File: config.mk
export PLATFORM = ihp-sg13g2
export DESIGN_NAME = rr_priority_encoder
export DESIGN_NICKNAME = d
export VERILOG_FILES = /design/src/rtl/rr_priority_encoder_pkg.sv /design/src/rtl/rr_priority_encoder_search.sv /design/src/rtl/rr_priority_encoder.sv
export SDC_FILE = /design/constraint.sdc
export NUM_CORES = 1
export LEC_CHECK = 0
export BUFFER_PORTS_ARGS = -buffer_cell sg13g2_buf_2
export CORE_MARGIN = 25
export CORE_UTILIZATION = 45
export CTS_BUF_LIST = sg13g2_buf_4
export CTS_CLUSTER_SIZE = 5
export DETAILED_ROUTE_END_ITERATION = 10
export PLACE_DENSITY = 0.62
export REMOVE_ABC_BUFFERS = 1
export SYNTH_ARGS = -nofsm -noshare
export SYNTH_HDL_FRONTEND = slang
export SYNTH_SLANG_ARGS = --single-unit
File: constraint.sdc
create_clock -name clk -period 2.9 [get_ports clk]
set_input_delay 0.58 -clock clk [delete_from_list [all_inputs] [get_ports clk]]
set_output_delay 0.58 -clock clk [all_outputs]
set_load 0.05 [all_outputs]
File: src/rtl/rr_priority_encoder_pkg.sv
// Shared sizing and FSM encoding for the round-robin priority encoder.
package rr_priority_encoder_pkg;

    localparam int N = 32;
    localparam int W = 5;

    typedef enum logic {
        ST_IDLE  = 1'b0,
        ST_GRANT = 1'b1
    } state_t;

endpackage

File: src/rtl/rr_priority_encoder_search.sv
// Combinational round-robin search: first set bit of req starting at ptr and wrapping.
module rr_search
    import rr_priority_encoder_pkg::*;
(
    input  logic [N-1:0] req,
    input  logic [W-1:0] ptr,
    output logic [W-1:0] idx,
    output logic         found
);

    logic [N-1:0] rot;
    logic [W-1:0] rot_idx;

    // rot[k] is the request k positions after ptr; the 5-bit add wraps mod 32.
    generate
        for (genvar gi = 0; gi < N; gi++) begin : g_rot
            logic [W-1:0] src;
            assign src     = W'(gi) + ptr;
            assign rot[gi] = req[src];
        end
    endgenerate

    always_comb begin
        rot_idx = '0;
        for (int i = N - 1; i >= 0; i--) begin
            if (rot[i]) begin
                rot_idx = W'(i);
            end
        end
    end

    assign found = |req;
    assign idx   = rot_idx + ptr;

endmodule

File: src/rtl/rr_priority_encoder.sv
// Sequential 32-to-5 encoder: captures request strobes into a pending set and
// hands out one index at a time in round-robin order, holding each until acked.
module rr_priority_encoder
    import rr_priority_encoder_pkg::*;
(
    input  logic         clk,
    input  logic         rst,
    input  logic [N-1:0] iReq,
    input  logic         iEna,
    input  logic         iAck,
    output logic [W-1:0] oData,
    output logic         oValid,
    output logic [N-1:0] oPending
);

    state_t       state_reg, state_next;
    logic [N-1:0] pending_reg, pending_next;
    logic [W-1:0] ptr_reg, ptr_next;
    logic [W-1:0] data_reg, data_next;
    logic [N-1:0] clr_mask;
    logic [W-1:0] search_idx;
    logic         search_found;
    logic         ack_fire;

    assign ack_fire = (state_reg == ST_GRANT) && iAck;

    generate
        for (genvar gi = 0; gi < N; gi++) begin : g_clr
            assign clr_mask[gi] = ack_fire && (data_reg == W'(gi));
        end
    endgenerate

    // Set is applied after clear so a same-cycle re-request survives its own ack.
    assign pending_next = (pending_reg & ~clr_mask) | (iEna ? iReq : '0);

    rr_search u_search (
        .req   (pending_reg),
        .ptr   (ptr_reg),
        .idx   (search_idx),
        .found (search_found)
    );

    always_comb begin
        state_next = state_reg;
        ptr_next   = ptr_reg;
        data_next  = data_reg;
        case (state_reg)
            ST_IDLE: begin
                if (search_found) begin
                    data_next  = search_idx;
                    state_next = ST_GRANT;
                end
            end
            ST_GRANT: begin
                if (iAck) begin
                    ptr_next   = data_reg + W'(1);
                    state_next = ST_IDLE;
                end
            end
            default: state_next = ST_IDLE;
        endcase
    end

    always_ff @(posedge clk) begin
        if (rst) begin
            state_reg   <= ST_IDLE;
            pending_reg <= '0;
            ptr_reg     <= '0;
            data_reg    <= '0;
        end else begin
            state_reg   <= state_next;
            pending_reg <= pending_next;
            ptr_reg     <= ptr_next;
            data_reg    <= data_next;
        end
    end

    assign oData    = data_reg;
    assign oValid   = (state_reg == ST_GRANT);
    assign oPending = pending_reg;

endmodule

==> results of run 1 <==
## cell type report
class,count,area [um^2],share of cell area
inverter,28,152.4,0.01274
clock buffer,9,130.6,0.01092
clock inverter,5,27.22,0.002275
timing repair buffer,167,1508,0.1261
sequential,43,2107,0.1761
multi-input combinational,499,7724,0.6458
tie,43,312.1,0.02609
## worst max path at each step
stage,slack [ns],cells past startpoint,end
final,0.14,15,oData[2]$_SDFFE_PP0P_
after global routing,-0.004,14,oData[1]$_SDFFE_PP0P_
after CTS,0.11,15,oData[2]$_SDFFE_PP0P_
after detailed placement,0.13,15,oData[2]$_SDFFE_PP0P_
after global placement,0.14,14,oData[2]$_SDFFE_PP0P_
after floorplan,-1.00,13,oData[3]$_SDFFE_PP0P_
## per-stage QoR
step | area (um^2) | hold WS, ns
after floorplan | 10290 | 0.4454
after global placement | 11650 | 0.3345
after detailed placement | 11650 | 0.3395
after CTS | 11810 | 0.3532
after global routing | 11960 | 0.3802
final | 11960 | 0.3542
## timing repair
action,in CTS,in global routing
setup endpoints to repair,0,4
gates resized for setup,0,5
setup buffers,0,13
## layout by cell type, fill, tap and decap left out, types with 8 or more instances in the layout
cell / synthesis / final
a21oi_1: 43 / 43
a221oi_1: 8 / 8
and2_1: 8 / 8
buf_1: 63 / 66
buf_2: 17 / 92
buf_4: 8 / 11
dfrbpq_1: 43 / 43
inv_1: 28 / 33
mux2_1: 61 / 61
mux4_1: 83 / 83
nand2_1: 57 / 57
nand3_1: 13 / 13
nor2_1: 38 / 38
nor3_1: 21 / 21
nor4_1: 19 / 19
o21ai_1: 51 / 51
or2_1: 12 / 12
tiehi: 1 / 43
xnor2_1: 33 / 33
## kinds of logic (layout without fill, tap and decap cells)
kind of cell / Yosys count / after routing
mux: 146 / 146
buf+inv: 125 / 209
other cells: 1 / 43
simple gates: 204 / 204
xor+xnor: 33 / 33
compound gates: 116 / 116
flops: 43 / 43
## routing by layer
metal / wire length, um / vias up / GRT usage
Metal1: - / 2775 / -
Metal2: 13820 / 2720 / 0.2060
Metal3: 11930 / 170 / 0.1292
Metal4: 1131 / 0 / 0.001561
Metal5: 0 / - / 0
## worst reg2reg max path, stage by stage (launching register included)
cell	delay (ns)
dfrbpq_1	0.24
buf_1	0.13
o21ai_1	0.25
xnor2_1	0.15
buf_2	0.22
buf_1	0.19
mux4_1	0.17
o21ai_1	0.25
nor3_1	0.10
and2_1	0.10
a221oi_1	0.23
nand3_1	0.17
a21oi_2	0.11
xnor2_1	0.16
nand2_1	0.09
a21oi_1	0.08
## power breakdown
group	internal (mW)	switching, mW	total [mW]
sequential	0.866	0.0692	0.936
combinational	0.686	0.719	1.41
clock	0.119	0.147	0.267
==> impl_metrics.ini, run 1 <==
[synth]
synth_common_cells = mux4_1, buf_1, mux2_1
synth_cell_types = 36
synth_simple_gate_area_frac = 0.1637
synth-main-ff-cell = dfrbpq_1
yosys-top-cells-area = mux4_1, dfrbpq_1, mux2_1
avgSynthCellArea_um2 = 16.43
synth_compound_area_frac = 0.1038
synth_comb_area_leader = multiplexers
postSynthCellCount = 668
yosys.area.top_type = mux4_1
muxShareOfSynthArea = 0.3927
ys_warn_count = 1
yosysMostFrequentCell = mux4_1
synth.cell_area_um2 = 10970
synth_sequential_area_ratio = 0.1920
synth_xor_area_frac = 0.04365
synth_top_area_share = 0.2882
ys_seq_elements = 43

[timing]
skew_ns = 0.004050
max_freq_mhz = 362.2
worst_pin_slew_ns = 0.4622
report.final.slew_viol_count = 0
slew_headroom = 0.8157
finalSetupViolCount = 0
fin_crit_sh = 0.9520
final-hold-violation-count = 0
period_needed_ns = 2.761
setup_tns_ns = 0
drv_fanout = 0
worst_slack_ns = 0.1393

[global_route]
grt_start_max_net_pins = 9
grt-ovfl-total = 0
grt_pass1_wl_mm = 39.93
grt_pass1_vias = 5556
grt_usage = 0.08211
antenna_found_initial = 0

[routing]
drc = 0
drtIter0Drc = 500
antenna_left = 0
dr.pass1.iters = 4
wl_mm = 26.88
via_count = 5665
routedWlPerCell_um = 33.85
viasPerCell = 7.135

[floorplanning]
die-area_um2 = 42500
die-width_um = 206.2
io_pins = 74
die_y_um = 206.2
core-area_um2 = 23510
initial_core_util = 0.4667
taps = 0
num_rows = 40

[worst_setup_path]
crit_path_start_kind = flip-flop
worstRegToRegCells = 15
slowest_stage = o21ai_1
worst_ep_arrival_time_ns = 2.88
worstPathCellList = buf_1 > o21ai_1 > xnor2_1 > buf_2 > buf_1 > mux4_1 > o21ai_1 > nor3_1 > and2_1 > a221oi_1 > nand3_1 > a21oi_2 > xnor2_1 > nand2_1 > a21oi_1
cp.required_ns = 3.02
cpPeakStageDelay_ns = 0.25
timing.rr.start = ptr_reg[1]$_SDFFE_PP0P_
cpLargestDelayFamily = compound AO/OA/AOI/OAI gates
ff2ff_setup_slack_ns = 0.14
end_kind = flip-flop
critical_path_peak_fanout = 8
path_class = reg2reg
r2r-end = oData[2]$_SDFFE_PP0P_
startpoint = ptr_reg[1]$_SDFFE_PP0P_
cp_num_buf_inv = 3

[cts]
numCtsBuffers = 9
cts_tree = built
hold_buffers = 0
cts_num_sinks = 43
cts-root-buf = buf_4
cts.htree.levels = 3
clkLatencyLatePin_ns = 0.24
path_clk_slew_ns = 0.05
cts_buffer_depth = 2

[final_layout]
antenna_cells = 0
largest_reg_flops = 32
area_growth_pct = 8.994
drive_gt1_frac = 0.1499
fin_cells = 794
fin_util = 0.5086
final_nets = 827
fill_cells = 1390

[pwr]
ir_drop_mv = 1.772
powerDensity_nw_per_um2 = 218.1
power.total_mw = 2.608
leakagePower_nw = 775.1

[placed_design]
dp_hpwl_mm = 22.09
dpl.cell_count = 767
place_congestion = 0.5400
pre_cts_ws_ns = 0.1270
io_buffers = 73

[job]
max-cap-violations = 0

[worst_hold_path]
min_path_cells = 2
min-delay-start = oPending[1]$_SDFF_PP0_
hold_end = oPending[1]$_SDFF_PP0_
hold_path.class = reg2reg

[run_status]
status = completed
(Power assumes the default switching activity.)
==> run 2: changes to the inputs <==
--- a/config.mk
+++ b/config.mk
@@ -15,4 +15,5 @@
 export REMOVE_ABC_BUFFERS = 1
 export SYNTH_ARGS = -nofsm -noshare
 export SYNTH_HDL_FRONTEND = slang
+export SYNTH_HIERARCHICAL = 1
 export SYNTH_SLANG_ARGS = --single-unit
==> impl_metrics.ini, run 2 <==
[run_status]
status = completed

[floorplanning]
num_rows = 42
io_pins = 74
die-width_um = 210.9
core-area_um2 = 25450
taps = 0
initial_core_util = 0.4574
die_y_um = 210.9
die-area_um2 = 44460

[cts]
clkLatencyLatePin_ns = 0.23
numCtsBuffers = 9
cts_buffer_depth = 2
path_clk_slew_ns = 0.05
cts_num_sinks = 43
cts.htree.levels = 3
cts_tree = built
hold_buffers = 0
cts-root-buf = buf_4

[final_layout]
area_growth_pct = 9.724
final_nets = 902
drive_gt1_frac = 0.1738
final_cell_mix = mux2_1, buf_2, buf_1
largest_reg_flops = 32
antenna_cells = 0
fin_area_um2 = 12780
fill_cells = 1487
final_common_cell = mux2_1

[synth]
avgSynthCellArea_um2 = 16.35
synth.cell_area_um2 = 11640
yosysMostFrequentCell = mux2_1
yosys-top-cells-area = mux4_1, mux2_1, dfrbpq_1
postSynthCellCount = 712
ys_seq_elements = 43
synth_sequential_area_ratio = 0.1809
yosys.area.top_type = mux4_1
synth_top_area_share = 0.2160
synth_common_cells = mux2_1, mux4_1, nand2_1
synth_cell_types = 36
ys_warn_count = 4
synth-main-ff-cell = dfrbpq_1

[job]
max-cap-violations = 0

[timing]
final-hold-violation-count = 0
drv_fanout = 0
slew_headroom = 0.8798
max_freq_mhz = 361.0
worst_pin_slew_ns = 0.3014
finalSetupViolCount = 0
fin_crit_sh = 0.9552
report.final.slew_viol_count = 0
period_needed_ns = 2.770
skew_ns = 0.006979
hold_ws_ns = 0.3423

[pwr]
power.total_mw = 2.874
leakagePower_nw = 857.1
powerDensity_nw_per_um2 = 224.9
ir_drop_mv = 3.878

[routing]
drc = 0
wl_metal2_mm = 15.14
dr.pass1.iters = 4
viasPerCell = 7.143
routedWlPerCell_um = 34.34
antenna_left = 0
via_count = 6207
wl_metal3_mm = 13.07
top_layer_used = Metal5
routed-wl-metal4_mm = 1.620
wl_mm = 29.84
drtIter0Drc = 482

[placed_design]
io_buffers = 73
postPlaceCellArea_um2 = 12470
place_congestion = 0.5456
dp_hpwl_mm = 24.54

[worst_setup_path]
critical_path_peak_fanout = 8
cp.required_ns = 3.01
path_class = reg2reg
worst_ep_arrival_time_ns = 2.88
end_kind = flip-flop
crit_path_start_kind = flip-flop
ff2ff_setup_slack_ns = 0.13

[global_route]
grt_pass1_vias = 6136
grt_pass1_wl_mm = 44.58
grt-ovfl-total = 0
grt_usage = 0.08672
grt_start_max_net_pins = 9
antenna_found_initial = 0

[worst_hold_path]
hold_path.class = reg2reg
-- run 2: logic make-up after synthesis --
logic type	count (synthesis)	synth area share
DFF	43	0.1809
other	1	0.0006234
and+or+nand+nor	233	0.1906
muxes	187	0.4046
buffers and inverters	122	0.1067
xor gates and xnor gates	28	0.03491
AOI/OAI and AO/OA	98	0.08165
-- run 2: per-stage QoR --
stage                       util  TNS (ns)  setup WS (ns)  instances
after floorplan                -    -4.310         -1.098        677
after global placement    0.4901         0         0.1244        847
after detailed placement  0.4901         0        0.08514        847
after CTS                 0.4963         0        0.05710        861
after global routing      0.5019  -0.03207       -0.02908        869
final                     0.5019         0         0.1299        869
-- run 2: cell type report --
class                           instances  area (um^2)  share of cell area
Clock buffer                            9        130.6             0.01023
Clock inverter                          5        27.22            0.002130
Sequential cell                        43         2112              0.1653
Inverter                               45        255.8             0.02003
Tie cell                               43        312.1             0.02443
Timing Repair Buffer                  178         1629              0.1275
Multi-Input combinational cell        546         8308              0.6503
-- run 2: timing repair --
item	CTS	global route
setup endpoints to repair	0	3
setup buffers	0	8
endpoints found under the hold margin	0	0
resized for setup	0	22
-- run 2: path summary, 6_finish.rpt --
kind,start,end,cells past startpoint
setup / recovery,ptr_reg[1]$_SDFFE_PP0P_,oData[3]$_SDFFE_PP0P_,17
hold / removal,oData[1]$_SDFFE_PP0P_,oData[1]$_SDFFE_PP0P_,2
setup reg to reg,ptr_reg[1]$_SDFFE_PP0P_,oData[3]$_SDFFE_PP0P_,17
hold reg to reg,oData[1]$_SDFFE_PP0P_,oData[1]$_SDFFE_PP0P_,2
-- run 2: layer usage --
layer / global-route usage / up-vias
Metal1: - / 2981
Metal2: 0.2144 / 2971
Metal3: 0.1369 / 252
Metal4: 0.004211 / 3
Metal5: 0 / -
-- run 2: power breakdown --
group | switching (mW) | internal [mW] | total (mW)
Clock | 0.139 | 0.119 | 0.259
Combinational | 0.852 | 0.796 | 1.65
Sequential | 0.0906 | 0.875 | 0.966
Total | 1.08 | 1.79 | 2.87
-- run 2: worst max-delay path, stage by stage (launching register included) --
cell and delay, ns:
dfrbpq_1 0.21, buf_8 0.10, buf_1 0.09, a21oi_1 0.15, xnor2_1 0.15, buf_2 0.18, mux2_1 0.21, mux4_1 0.25
or2_1 0.14, a221oi_1 0.17, nor3_1 0.08, nor4_2 0.17, nand3b_1 0.15, a221oi_1 0.25, buf_1 0.13, xnor2_1 0.10
nand2_1 0.07, a21oi_1 0.07
==> run 3: changes to the inputs <==
--- a/config.mk
+++ b/config.mk
@@ -5,14 +5,16 @@
 export SDC_FILE = /design/constraint.sdc
 export NUM_CORES = 1
 export LEC_CHECK = 0
+export ABC_AREA = 1
 export BUFFER_PORTS_ARGS = -buffer_cell sg13g2_buf_2
 export CORE_MARGIN = 25
 export CORE_UTILIZATION = 45
 export CTS_BUF_LIST = sg13g2_buf_4
 export CTS_CLUSTER_SIZE = 5
 export DETAILED_ROUTE_END_ITERATION = 10
-export PLACE_DENSITY = 0.62
+export PLACE_DENSITY = 0.63
 export REMOVE_ABC_BUFFERS = 1
+export SKIP_LAST_GASP = 1
 export SYNTH_ARGS = -nofsm -noshare
 export SYNTH_HDL_FRONTEND = slang
 export SYNTH_HIERARCHICAL = 1
==> impl_metrics.ini, run 3 <==
[run_status]
status = finished, violations left
violations = negative setup slack

[global_route]
grt_pass1_wl_mm = 37.54
grt_pass1_vias = 6030
antenna_found_initial = 0
grt_start_max_net_pins = 9
grt_usage = 0.08793
grt-ovfl-total = 0

[placed_design]
dpl.cell_count = 1077
pre_cts_ws_ns = -0.1583
place_congestion = 0.5372
io_buffers = 73
postPlaceCellArea_um2 = 10760
dp_hpwl_mm = 20.03

[synth]
yosys-top-cells-area = dfrbpq_1, nand2_1, a21oi_1
yosys.area.top_type = dfrbpq_1
postSynthCellCount = 848
synth_cell_types = 27
ys_seq_elements = 43
ys_warn_count = 4
synth_common_cells = nand2_1, a21oi_1, nand3_1
synth.cell_area_um2 = 9041
synth_top_area_share = 0.2330
synth-main-ff-cell = dfrbpq_1
synth_sequential_area_ratio = 0.2330
yosysMostFrequentCell = nand2_1
avgSynthCellArea_um2 = 10.66

[timing]
report.final.slew_viol_count = 0
period_needed_ns = 3.035
setup_tns_ns = -0.2968
skew_ns = 0.004356
worst_pin_slew_ns = 0.3470
max_freq_mhz = 329.5
slew_headroom = 0.8616
rsz0062_at_grt = true
final-hold-violation-count = 0
fin_crit_sh = 1.046
worst_slack_ns = -0.1347
hold_ws_ns = 0.3486
finalSetupViolCount = 3
drv_fanout = 0

[floorplanning]
die-width_um = 191.7
die-area_um2 = 36770
io_pins = 74
core-area_um2 = 19740
num_rows = 37
initial_core_util = 0.4581
taps = 0
die_y_um = 191.7

[pwr]
power.total_mw = 2.426
swShare = 0.3821
combPwrFrac = 0.523
power.share.sequential = 0.370
intPower_mw = 1.499
leakagePower_nw = 535.0
ir_drop_mv = 8.729
powerDensity_nw_per_um2 = 208.0
clockPowerShare = 0.107
p_sw_mw = 0.9270

[final_layout]
final_cell_mix = nand2_1, buf_1, buf_2
final_nets = 1171
fin_area_um2 = 11660
largest_reg_flops = 32
multi_input_area_um2 = 6376
fin_cells = 1138
fin_util = 0.5910
drive_gt1_frac = 0.1793
antenna_cells = 0
seq_area_um2 = 2110
area_growth_pct = 29.02
fill_cells = 1269
final_common_cell = nand2_1

[routing]
routedWlPerCell_um = 21.13
drtIter0Drc = 301
wl_metal3_mm = 10.65
antenna_left = 0
dr.pass1.iters = 4
viasPerCell = 5.338
wl_metal2_mm = 12.74
routed-wl-metal4_um = 653
drc = 0
wl_mm = 24.05
via_count = 6075

[worst_setup_path]
slowest_stage = dfrbpq_2
crit_path_start_kind = flip-flop
worst_ep_arrival_time_ns = 3.14
path_class = reg2reg
cpMostUsedCell = nand2_2
cp.required_ns = 3.01
cpPeakStageDelay_ns = 0.24
critical_path_peak_fanout = 8
end_kind = flip-flop

[cts]
numCtsBuffers = 9
cts.htree.levels = 3
path_clk_slew_ns = 0.05
cts_buffer_depth = 2
cts-root-buf = buf_4
cts_num_sinks = 43
hold_buffers = 0
cts_tree = built
clkLatencyLatePin_ns = 0.22

[worst_hold_path]
hold_path.class = reg2reg

[job]
max-cap-violations = 0
[run 3: cell types whose count changed in the layout (fill, tap and decap cells not counted), sizes merged, moves of 40 or more]
| cell | change |
|---|---|
| nor3 | -40 |
| nor2 | +52 |
| a21oi | +53 |
| buf | +85 |
| mux4 | -66 |
| mux2 | -99 |
| nand3 | +46 |
| nand2 | +257 |
[run 3: layout make-up]
type,instances,share of cell area
timing repair buffer,263,0.1971
tie,43,0.02675
inverter,72,0.03515
multi-input combinational,703,0.5466
clock inverter,5,0.002333
clock buffer,9,0.01120
sequential,43,0.1809
[run 3: worst paths after layout]
| path | depth (start not counted) | from | slack, ns | endpoint |
|---|---|---|---|---|
| worst max-delay path | 46 | ptr_reg[0]$_SDFFE_PP0P_ | -0.13 | oData[3]$_SDFFE_PP0P_ |
| worst min-delay path | 2 | oPending[7]$_SDFF_PP0_ | 0.35 | oPending[7]$_SDFF_PP0_ |
| worst max register to register | 46 | ptr_reg[0]$_SDFFE_PP0P_ | -0.13 | oData[3]$_SDFFE_PP0P_ |
| worst min register to register | 2 | oPending[7]$_SDFF_PP0_ | 0.35 | oPending[7]$_SDFF_PP0_ |
[run 3: critical path, delay by kind of cell, from the launching register on]
family                    cells  cell delay (ns)
xor gates and xnor gates      1             0.12
DFF                           1             0.24
AOI/OAI and AO/OA             2             0.21
and+or+nand+nor              38             1.94
buffers and inverters         5             0.42
[run 3: cell families (layout without fill, tap and decap cells)]
kind of cell              Yosys count  after routing  synth area share
and+or+nand+nor                   531            531            0.4766
buffers and inverters             101            349           0.08208
DFF                                43             43            0.2330
other                               1             43         0.0008027
AOI/OAI and AO/OA                 130            130            0.1312
muxes                              22             22           0.04415
xor gates and xnor gates           20             20           0.03211
[run 3: routing by layer]
metal   track usage  part of all wire  up-vias
Metal1            -                 -     3303
Metal4     0.001220             0.027        0
Metal2       0.2182              0.53     2661
Metal5            0                 0        -
Metal3       0.1408              0.44      111
[run 3: power groups by stage]
stage               logic (mW)  registers (mW)  clock network, mW
global placement          1.14           0.906                  0
detailed placement        1.14           0.907                  0
global route              1.41           0.903              0.291
finish                    1.27           0.898              0.258
floorplan                0.713           0.971                  0
CTS                       1.23           0.897              0.269
[run 3: what timing repair did]
action	in CTS	in global routing
gates resized for setup	53	19
setup buffers	38	9
pin swaps	29	21
endpoints found under the setup margin	5	5
